===== src/rtl/mac_divider.sv =====
// Sequential radix-2 restoring divider: R (2N bits) / B (N bits) -> Q, Rem, one quotient bit per clock.
// Undoes the MAC result R = A*B + C. Quotient overflow and divide-by-zero skip the iterations entirely.
//
// state | meaning
// IDLE  | waiting for start
// CALC  | iterating, one quotient bit per edge
// DONE  | result valid, done pulse; start here is accepted

module mac_divider #(
   parameter int INPUT_SIZE = 16
) (
   input  logic                      clk,
   input  logic                      rst_n,
   input  logic                      start,
   input  logic [2*INPUT_SIZE-1:0]   R,
   input  logic [INPUT_SIZE-1:0]     B,
   output logic                      busy,
   output logic                      done,
   output logic [INPUT_SIZE-1:0]     Q,
   output logic [INPUT_SIZE-1:0]     Rem,
   output logic                      div_zero,
   output logic                      ovf
);

   localparam int N  = INPUT_SIZE;
   localparam int CW = $clog2(N);

   typedef enum logic [1:0] {IDLE, CALC, DONE} state_t;

   state_t         state, state_nxt;
   logic [N:0]     prem;
   logic [N-1:0]   shreg;
   logic [N-1:0]   divisor;
   logic [CW-1:0]  cnt;
   logic           accept, fast, last, qbit;
   logic [N:0]     trial, diff;

   assign accept = start && (state != CALC);
   assign fast   = (B == '0) || (R[2*N-1:N] >= B);
   assign last   = (cnt == '0);

   // shreg shifts dividend bits out of the MSB while quotient bits enter at the LSB
   assign trial = {prem[N-1:0], shreg[N-1]};
   assign qbit  = prem[N] || (trial >= {1'b0, divisor});
   assign diff  = trial - {1'b0, divisor};

   always_ff @(posedge clk or negedge rst_n) begin
      if (!rst_n) state <= IDLE;
      else        state <= state_nxt;
   end

   always_comb begin
      state_nxt = state;
      case (state)
         IDLE: if (start) state_nxt = fast ? DONE : CALC;
         CALC: if (last)  state_nxt = DONE;
         DONE: begin
            if (start) state_nxt = fast ? DONE : CALC;
            else       state_nxt = IDLE;
         end
         default: state_nxt = IDLE;
      endcase
   end

   always_ff @(posedge clk or negedge rst_n) begin
      if (!rst_n) begin
         prem     <= '0;
         shreg    <= '0;
         divisor  <= '0;
         cnt      <= '0;
         div_zero <= 1'b0;
         ovf      <= 1'b0;
      end else if (accept) begin
         divisor <= B;
         cnt     <= CW'(N - 1);
         if (fast) begin
            shreg    <= '1;
            prem     <= {1'b0, R[N-1:0]};
            div_zero <= (B == '0);
            ovf      <= (B != '0);
         end else begin
            shreg    <= R[N-1:0];
            prem     <= {1'b0, R[2*N-1:N]};
            div_zero <= 1'b0;
            ovf      <= 1'b0;
         end
      end else if (state == CALC) begin
         prem  <= qbit ? diff : trial;
         shreg <= {shreg[N-2:0], qbit};
         cnt   <= cnt - 1'b1;
      end
   end

   assign busy = (state == CALC);
   assign done = (state == DONE);
   assign Q    = shreg;
   assign Rem  = prem[N-1:0];

endmodule


===== config.mk =====
export PLATFORM = ihp-sg13g2
export DESIGN_NAME = mac_divider
export DESIGN_NICKNAME = d
export VERILOG_FILES = /design/src/rtl/mac_divider.sv
export SDC_FILE = /design/constraint.sdc
export NUM_CORES = 1
export LEC_CHECK = 0
export BUFFER_PORTS_ARGS = -buffer_cell sg13g2_buf_1
export CORE_MARGIN = 24
export CORE_UTILIZATION = 52
export CTS_CLUSTER_DIAMETER = 80
export DETAILED_ROUTE_END_ITERATION = 16
export HOLD_SLACK_MARGIN = 0.12
export PLACE_DENSITY_LB_ADDON = 0.2
export SLEW_MARGIN = 20
export SYNTH_ARGS = -nofsm -noshare
export SYNTH_HDL_FRONTEND = slang
export SYNTH_SLANG_ARGS = --single-unit

===== constraint.sdc =====
create_clock -name clk -period 1.5 [get_ports clk]
set_input_delay 0.15 -clock clk [delete_from_list [all_inputs] [get_ports clk]]
set_output_delay 0.15 -clock clk [all_outputs]
set_load 0.005 [all_outputs]

==> reports/metrics.cfg, run 1 <==
[critical_path]
crit_path_end_kind = flip-flop
path_buf_inv = 4
cpMostUsedCell = o21ai_1
crit_cells = 12
cp.required_ns = 1.72
crit_path_start_kind = flip-flop
cpPeakStageDelay_ns = 0.19
path_cells = buf_1, nand2b_1, a21oi_1, a221oi_1, o21ai_1, o21ai_1, buf_4, and2_2, buf_2, buf_8, o21ai_1, nand3_1
reg2regPathDepth = 12
critPathSlowestCell = dfrbpq_1
path_max_fanout = 6
crit_type = flip-flop to flip-flop
critPathArrivalTime_ns = 1.93
critPathTopFamily = compound AO/OA/AOI/OAI gates

[min_path]
hold_path_depth = 4
holdCritPathClass = input port to flip-flop

[pwr]
p_clk_share_pct = 13.3
vdd_drop_max_mv = 19.06
power.share.combinational_pct = 52.5
power_density_nw_per_um2 = 1037
netSwitchingFraction_pct = 36.17
p_int_mw = 6.607
leakage_nw = 331.4
total_power_mw = 10.35
seq_power_share_pct = 34.2
p_switching_mw = 3.744

[clock_network]
cts.path.max_buffers = 2
cts_tree = built
clock_sinks = 57
cts_buffers = 17
clkTransAtPathRegs_ns = 0.03
cts_max_level = 4
clock-root-buffer = buf_4
clk_latency_ns = 0.34

[place]
post-place-ws_ns = -0.2123
dp_hpwl_um = 16050
port_buffers = 86
gp_congestion = 0.5339

[detailed_routing]
wl_um = 20900
dr.first_iter.drc_count = 341
wl_per_cell_um = 26.59
drt-pass1-iter-count = 4
post_drt_via_cell_ratio = 6.290
vias = 4944
drcViolationCount = 0
ant_nets = 0

[finish]
synthToLayoutAreaGrowth_pct = 29.91
final_cell_mix = buf_1 (220), o21ai_1 (63), dfrbpq_1 (55)
num_antenna_cells = 0
nFillCells = 701
mostFrequentLayoutCell = buf_1
drive_gt1_share_pct = 8.651
nets = 824

[sta]
finalSetupViolCount = 18
slew_viol_final = 0
drv_fanout = 1
fin_skew_ns = 0.01142
fin_crit_sh_pct = 113.4
finalCriticalPeriod_ns = 1.701
worstMarginPinSlew_ns = 0.2732
worst_slack_ns = -0.2010
whs_ns = 0.1355
relSlewSlack_pct = 89.11
rsz0062_at_grt = true
clock.fmax_mhz = 587.9
final_hold_viol_count = 0

[synth]
muxShareOfSynthArea_pct = 6.143
syn_area_um2 = 7680
synth-compound-area-share_pct = 19.30
ys_ff_latch = 57
yosysUniqueCellTypes = 33
syn_avg_cell_area_um2 = 13.86
postSynthCellCount = 554
syn-num-nets = 605
seq_area_frac_synth_pct = 36.36
yosys_warnings = 1
synthSimpleGateAreaFrac_pct = 26.79
synth-xor-area-share_pct = 3.402
synth_comb_area_leader = simple AND/OR/NAND/NOR gates
ys.flop_type = dfrbpq_1

[die]
io_pins = 87
core-area_um2 = 14230
die_w_um = 169.5
rows = 31
die_h_um = 169.5
start_util_pct = 53.97
tap_cells = 0
fp.dieArea_um2 = 28740

[global_route]
antenna_found_initial = 0
grt_pass1_vias = 4945
grt_max_degree = 17
grt_usage_pct = 9.759
grt_pass1_wl_um = 32170
grt_overflow = 0

[outcome]
violations = max-fanout violations, negative setup slack
outcome = finished, violations left

[flow_run]
maxCapViolCount = 0

-- tightest hold or removal path, cell delays in order --
cell and delay (ns):
buf_1 0.09, nor4_1 0.06, nand4_1 0.06, o21ai_1 0.07
-- power groups by stage --
stage	logic (mW)	registers (mW)	clock network [mW]
global route	5.94	3.61	1.46
detailed placement	4.76	3.54	0
finish	5.44	3.54	1.38
CTS	4.92	3.53	1.38
global placement	4.64	3.53	0
floorplan	3.32	3.45	0
-- through the flow --
step,std cells,util (%),instance area (µm²),TNS (ns)
2_1_floorplan,554,-,7717,-0.3662
3_3_place_gp,727,63.30,9009,-4.188
3_5_place_dp,727,63.30,9009,-4.809
4_1_cts,778,68.60,9761,-1.358
5_1_grt,786,70.11,9977,-4.277
6_report,786,70.11,9977,-2.468
-- flip-flops by register name, indices dropped and copies added (netlist names) --
signal,flops
Q,16
cnt,4
div_zero,1
divisor,16
ovf,1
prem,17
state,2
-- logic make-up after synthesis --
| group | after synthesis |
|---|---|
| AOI/OAI and AO/OA | 146 |
| muxes | 26 |
| DFF | 57 |
| and+or+nand+nor | 225 |
| xor gates and xnor gates | 18 |
| buffers and inverters | 82 |
-- cells in the mapped netlist, drive strengths merged (15+ instances only) --
cell    count  area [µm²]
buf        54       462.7
nor2       37       268.5
dfrbpq     57        2792
nand2b     30       272.2
mux2       26       471.7
nor2b      21       194.1
inv        28       152.4
xnor2      15       217.7
nand2      35       257.6
a21oi      39       353.8
nor3       45       408.2
o21ai      63       571.5
a21o       23       292.1
-- per-layer routing --
layer	vias to the layer above	track usage (%)	wire length, µm
Metal5	-	0	3
Metal2	2297	24.01	10530
Metal4	2	0.6595	1330
Metal1	2428	-	-
Metal3	217	15.39	9040
-- layout make-up --
type	count	area, µm²	share of cell area [%]
clock buffer	25	450.0	4.510
clock inverter	7	38.10	0.3819
inverter	28	159.7	1.600
multi-input combinational	415	4336	43.46
sequential	57	2796	28.02
timing repair buffer	254	2197	22.02
-- final timing paths --
kind,slack [ns],start,to
worst max-delay path,-0.20,divisor[7],prem[6]
worst min-delay path,0.14,B[2],div_zero
worst max register to register,-0.20,divisor[7],prem[6]
worst min register to register,0.30,div_zero,div_zero
max in group asynchronous,0.96,rst_n,divisor[4]
min in group asynchronous,0.15,rst_n,Q[9]
-- what timing repair did --
action	4_1_cts	5_1_grt
pin swaps	10	19
hold buffers	12	2
resized for setup	8	22
cloned	0	0
endpoints found under the hold margin	12	2
endpoints found under the setup margin	18	33
setup buffers	7	11
(Power assumes the default switching activity.)
==> run 2, diff against run 1 <==
--- a/config.mk
+++ b/config.mk
@@ -5,11 +5,11 @@
 export SDC_FILE = /design/constraint.sdc
 export NUM_CORES = 1
 export LEC_CHECK = 0
-export BUFFER_PORTS_ARGS = -buffer_cell sg13g2_buf_1
 export CORE_MARGIN = 24
-export CORE_UTILIZATION = 52
+export CORE_UTILIZATION = 55
 export CTS_CLUSTER_DIAMETER = 80
 export DETAILED_ROUTE_END_ITERATION = 16
+export DONT_BUFFER_PORTS = 1
 export HOLD_SLACK_MARGIN = 0.12
 export PLACE_DENSITY_LB_ADDON = 0.2
 export SLEW_MARGIN = 20
==> reports/metrics.cfg, run 2 (synthesis gave the netlist of run 1 again) <==
[outcome]
outcome = finished, violations left
violations = max-fanout violations, negative setup slack

[finish]
final_cells = 695
final_cell_area_um2 = 9636
final_cell_mix = buf_1 (102), o21ai_1 (63), dfrbpq_1 (56)
mostFrequentLayoutCell = buf_1
nets = 741
nFillCells = 601
num_antenna_cells = 0
regMostFlops = prem
largest_register_ffs = 17
multi_input_area_um2 = 4369
drive_gt1_share_pct = 9.353
regArea_um2 = 2794
synthToLayoutAreaGrowth_pct = 25.47

[clock_network]
cts.path.max_buffers = 2
clock-root-buffer = buf_4
clk_latency_ns = 0.33
clock_sinks = 57
clkTransAtPathRegs_ns = 0.03
cts_tree = built
cts_buffers = 17
cts_max_level = 4

[detailed_routing]
ant_nets = 0
dr.first_iter.drc_count = 476
vias = 4660
drt-pass1-iter-count = 4
wl_um = 21080
wl_per_cell_um = 30.33
drcViolationCount = 0
post_drt_via_cell_ratio = 6.705

[pwr]
netSwitchingFraction_pct = 36.45
leakage_nw = 309.1
seq_power_share_pct = 36.1
p_switching_mw = 3.598
power.share.combinational_pct = 50.5
vdd_drop_max_mv = 16.88
p_clk_share_pct = 13.4
power_density_nw_per_um2 = 1024
p_int_mw = 6.273

[sta]
finalSetupViolCount = 18
fin_crit_sh_pct = 109.0
slew_viol_final = 0
fin_skew_ns = 0.002922
worst_slack_ns = -0.1346
whs_ns = 0.1363
final_hold_viol_count = 0
relSlewSlack_pct = 84.49
worstMarginPinSlew_ns = 0.3889
drv_fanout = 2
clock.fmax_mhz = 611.8
rsz0062_at_grt = true
finalCriticalPeriod_ns = 1.635

[die]
start_util_pct = 57.36
fp.dieArea_um2 = 27610
rows = 30
core-area_um2 = 13390
die_h_um = 166.2
die_w_um = 166.2
tap_cells = 0
io_pins = 87

[flow_run]
maxCapViolCount = 0

[global_route]
grt_pass1_wl_um = 31250
grt_max_degree = 58
grt_usage_pct = 9.973
grt_pass1_vias = 4450
antenna_found_initial = 0
grt_overflow = 0

[min_path]
hold_path_depth = 4
holdCritPathClass = input port to flip-flop

[critical_path]
cp.required_ns = 1.72
crit_path_start_kind = flip-flop
crit_type = flip-flop to flip-flop
critPathArrivalTime_ns = 1.85
reg2regPathDepth = 9
crit_path_end_kind = flip-flop
path_max_fanout = 5

[place]
post-place-ws_ns = -0.1376
place_inst = 614
place_area_um2 = 8167
gp_congestion = 0.5509
port_buffers = 0
dp_hpwl_um = 14870

==> run 2: cell types whose count changed in the layout (fill, tap and decap cells not counted), sizes merged <==
| cell | change |
|---|---|
| buf | -125 |
| dlygate4sd3 | +33 |
| dlygate4sd2 | +1 |
==> run 2: worst max-delay path, cell delays in order, from the launching register on <==
cell and delay [ns]:
dfrbpq_1 0.17, nor2b_2 0.09, a221oi_1 0.15, a221oi_1 0.16, a221oi_1 0.26, buf_2 0.16, o21ai_1 0.09, xnor2_1 0.14
a221oi_1 0.16, and3_1 0.14
==> run 2: worst paths after layout <==
| kind | start | slack [ns] | endpoint |
|---|---|---|---|
| min in group asynchronous | rst_n | 0.51 | Q[12] |
| max reg2reg | divisor[0] | -0.13 | prem[14] |
| min reg2reg | cnt[1] | 0.31 | cnt[1] |
| max in group asynchronous | rst_n | 0.95 | divisor[7] |
| min | start | 0.14 | prem[13] |
| max | divisor[0] | -0.13 | prem[14] |
==> run 2: cell type report <==
cell class                 count  area share (%)
multi-input combinational    415           45.34
sequential                    57           29.00
timing repair buffer         171           19.56
clock buffer                  17           4.067
inverter                      28           1.638
clock inverter                 7          0.3954
==> run 2: power groups by stage <==
stage / clock (mW) / sequential [mW] / combinational (mW)
after global placement: 0 / 3.56 / 4.32
final: 1.32 / 3.56 / 4.99
after floorplan: 0 / 3.45 / 3.32
after global routing: 1.40 / 3.63 / 5.43
after detailed placement: 0 / 3.58 / 4.42
after CTS: 1.32 / 3.56 / 4.69
==> run 2: timing repair <==
item / in CTS / in global routing
setup buffers: 4 / 2
pin swaps: 13 / 12
hold buffers: 45 / 2
endpoints found under the setup margin: 18 / 34
endpoints found under the hold margin: 110 / 57
gates resized for setup: 6 / 19
==> run 2: routing by layer <==
layer	global-route usage (%)	wire (µm)	vias to the layer above
Metal1	-	-	2250
Metal2	24.28	10120	2151
Metal3	15.42	9181	255
Metal4	1.345	1748	4
Metal5	0	29	-
==> run 2: through the flow <==
step / util (%) / setup TNS [ns] / total power [mW]
2_1_floorplan: - / -0.3662 / 6.774
3_3_place_gp: 60.99 / -0.7129 / 7.878
3_5_place_dp: 60.99 / -1.551 / 7.999
4_1_cts: 70.23 / -1.571 / 9.569
5_1_grt: 71.96 / -3.830 / 10.47
6_report: 71.96 / -1.672 / 9.872
==> run 3, diff against run 2 <==
--- a/config.mk
+++ b/config.mk
@@ -12,6 +12,7 @@
 export DONT_BUFFER_PORTS = 1
 export HOLD_SLACK_MARGIN = 0.12
 export PLACE_DENSITY_LB_ADDON = 0.2
+export SKIP_LAST_GASP = 1
 export SLEW_MARGIN = 20
 export SYNTH_ARGS = -nofsm -noshare
 export SYNTH_HDL_FRONTEND = slang
==> reports/metrics.cfg, run 3 (synthesis gave the netlist of run 1 again) <==
[critical_path]
cpPeakStageDelay_ns = 0.26
cpMostUsedCell = a221oi_1
critPathArrivalTime_ns = 1.88
crit_path_end_kind = flip-flop
path_cells = nor2b_2, a221oi_1, a221oi_1, a221oi_1, buf_2, o21ai_1, xnor2_1, a221oi_1, and3_1
crit_type = flip-flop to flip-flop
critPathSlowestCell = a221oi_1
crit_path_start_kind = flip-flop
cp.required_ns = 1.71
path_max_fanout = 5

[pwr]
netSwitchingFraction_pct = 36.45
vdd_drop_max_mv = 16.78
power_density_nw_per_um2 = 1024
p_int_mw = 6.272
power.share.combinational_pct = 50.6
leakage_nw = 309.2
p_switching_mw = 3.598
seq_power_share_pct = 36.1
p_clk_share_pct = 13.3

[clock_network]
cts_max_level = 4
clkTransAtPathRegs_ns = 0.03
cts_tree = built
clock-root-buffer = buf_4
cts.path.max_buffers = 2
clock_sinks = 57
clk_latency_ns = 0.33
cts_buffers = 17

[sta]
worst_slack_ns = -0.1641
finalSetupViolCount = 18
fin_crit_sh_pct = 110.9
drv_fanout = 2
fin_skew_ns = 0.003158
rsz0062_at_grt = true
worstMarginPinSlew_ns = 0.4055
slew_viol_final = 0
relSlewSlack_pct = 83.83
clock.fmax_mhz = 600.9
finalCriticalPeriod_ns = 1.664
final_hold_viol_count = 0
fin_tns_setup_ns = -1.671

[finish]
drive_gt1_share_pct = 9.353
largest_register_ffs = 17
nets = 741
regMostFlops = prem
nFillCells = 601
num_antenna_cells = 0
final_core_util_pct = 71.96
mostFrequentLayoutCell = buf_1
final_cells = 695
final_cell_mix = buf_1 (102), o21ai_1 (63), dfrbpq_1 (56)
synthToLayoutAreaGrowth_pct = 25.47

[detailed_routing]
wl_um = 21070
vias = 4671
drcViolationCount = 0
ant_nets = 0
dr.first_iter.drc_count = 497
drt-pass1-iter-count = 5
wl_per_cell_um = 30.32
post_drt_via_cell_ratio = 6.721

[global_route]
antenna_found_initial = 0
grt_pass1_vias = 4451
grt_max_degree = 58
grt_usage_pct = 9.973
grt_pass1_wl_um = 31250
grt_overflow = 0

[place]
gp_congestion = 0.5509
place_inst = 614
port_buffers = 0
dp_hpwl_um = 14870

[die]
tap_cells = 0
fp.dieArea_um2 = 27610
start_util_pct = 57.36
die_h_um = 166.2
rows = 30
die_w_um = 166.2
core-area_um2 = 13390
io_pins = 87

[outcome]
violations = max-fanout violations, negative setup slack
outcome = finished, violations left

[flow_run]
maxCapViolCount = 0

[min_path]
holdCritPathClass = input port to flip-flop

## run 3: cell counts in the layout (fill, tap and decap cells not counted)
Identical to the previous run, type by type.
## run 3: power by group through the flow
stage | sequential (mW) | clock [mW] | combinational, mW
CTS | 3.56 | 1.32 | 4.69
finish | 3.56 | 1.32 | 4.99
global placement | 3.56 | 0 | 4.32
floorplan | 3.45 | 0 | 3.32
detailed placement | 3.58 | 0 | 4.42
global route | 3.63 | 1.40 | 5.43
## run 3: timing repair
action / CTS / global route
gates cloned: 0 / 0
setup buffers: 4 / 2
pin swaps: 13 / 11
gates resized for setup: 6 / 19
endpoints found under the hold margin: 110 / 57
hold buffers: 45 / 2
endpoints found under the setup margin: 18 / 34
## run 3: final timing paths
path | from | slack [ns] | endpoint | depth (start not counted)
max | divisor[0] | -0.16 | prem[14] | 9
min | start | 0.14 | prem[13] | 4
max reg2reg | divisor[0] | -0.16 | prem[14] | 9
min reg2reg | cnt[1] | 0.31 | cnt[1] | 1
max in group asynchronous | rst_n | 0.95 | divisor[7] | 2
min in group asynchronous | rst_n | 0.51 | Q[12] | 2
## run 3: critical path: cells and delay by family (launching register included)
kind	cells	cell delay, ns
flops	1	0.17
buf+inv	1	0.16
simple gates	2	0.23
compound gates	5	0.85
xor+xnor	1	0.14
## run 3: final cells by class
cell class              count  area, µm²  share of cell area (%)
repair buffers            171       1885                   19.56
inverters                  28      157.9                   1.638
flip-flops and latches     57       2794                   29.00
multi-input cells         415       4369                   45.34
clock inverters             7      38.10                  0.3954
clock buffers              17      391.9                   4.067
## run 3: through the flow
| stage | cell area (µm²) | worst slack (ns) | total power [mW] | hold WS (ns) |
|---|---|---|---|---|
| final | 9636 | -0.1641 | 9.871 | 0.1379 |
| after global routing | 9636 | -0.2391 | 10.47 | 0.1251 |
| after CTS | 9404 | -0.1180 | 9.569 | -0.06702 |
| after detailed placement | 8167 | -0.1376 | 7.999 | 0.2800 |
| after global placement | 8167 | -0.07365 | 7.878 | 0.2803 |
| after floorplan | 7717 | -0.07492 | 6.774 | 0.2470 |
## run 3: layer usage
metal   global-route usage (%)  vias to the layer above  wire (µm)
Metal5                       0                        -         25
Metal3                   15.42                      263       9186
Metal2                   24.28                     2156      10090
Metal1                       -                     2250          -
Metal4                   1.345                        2       1773
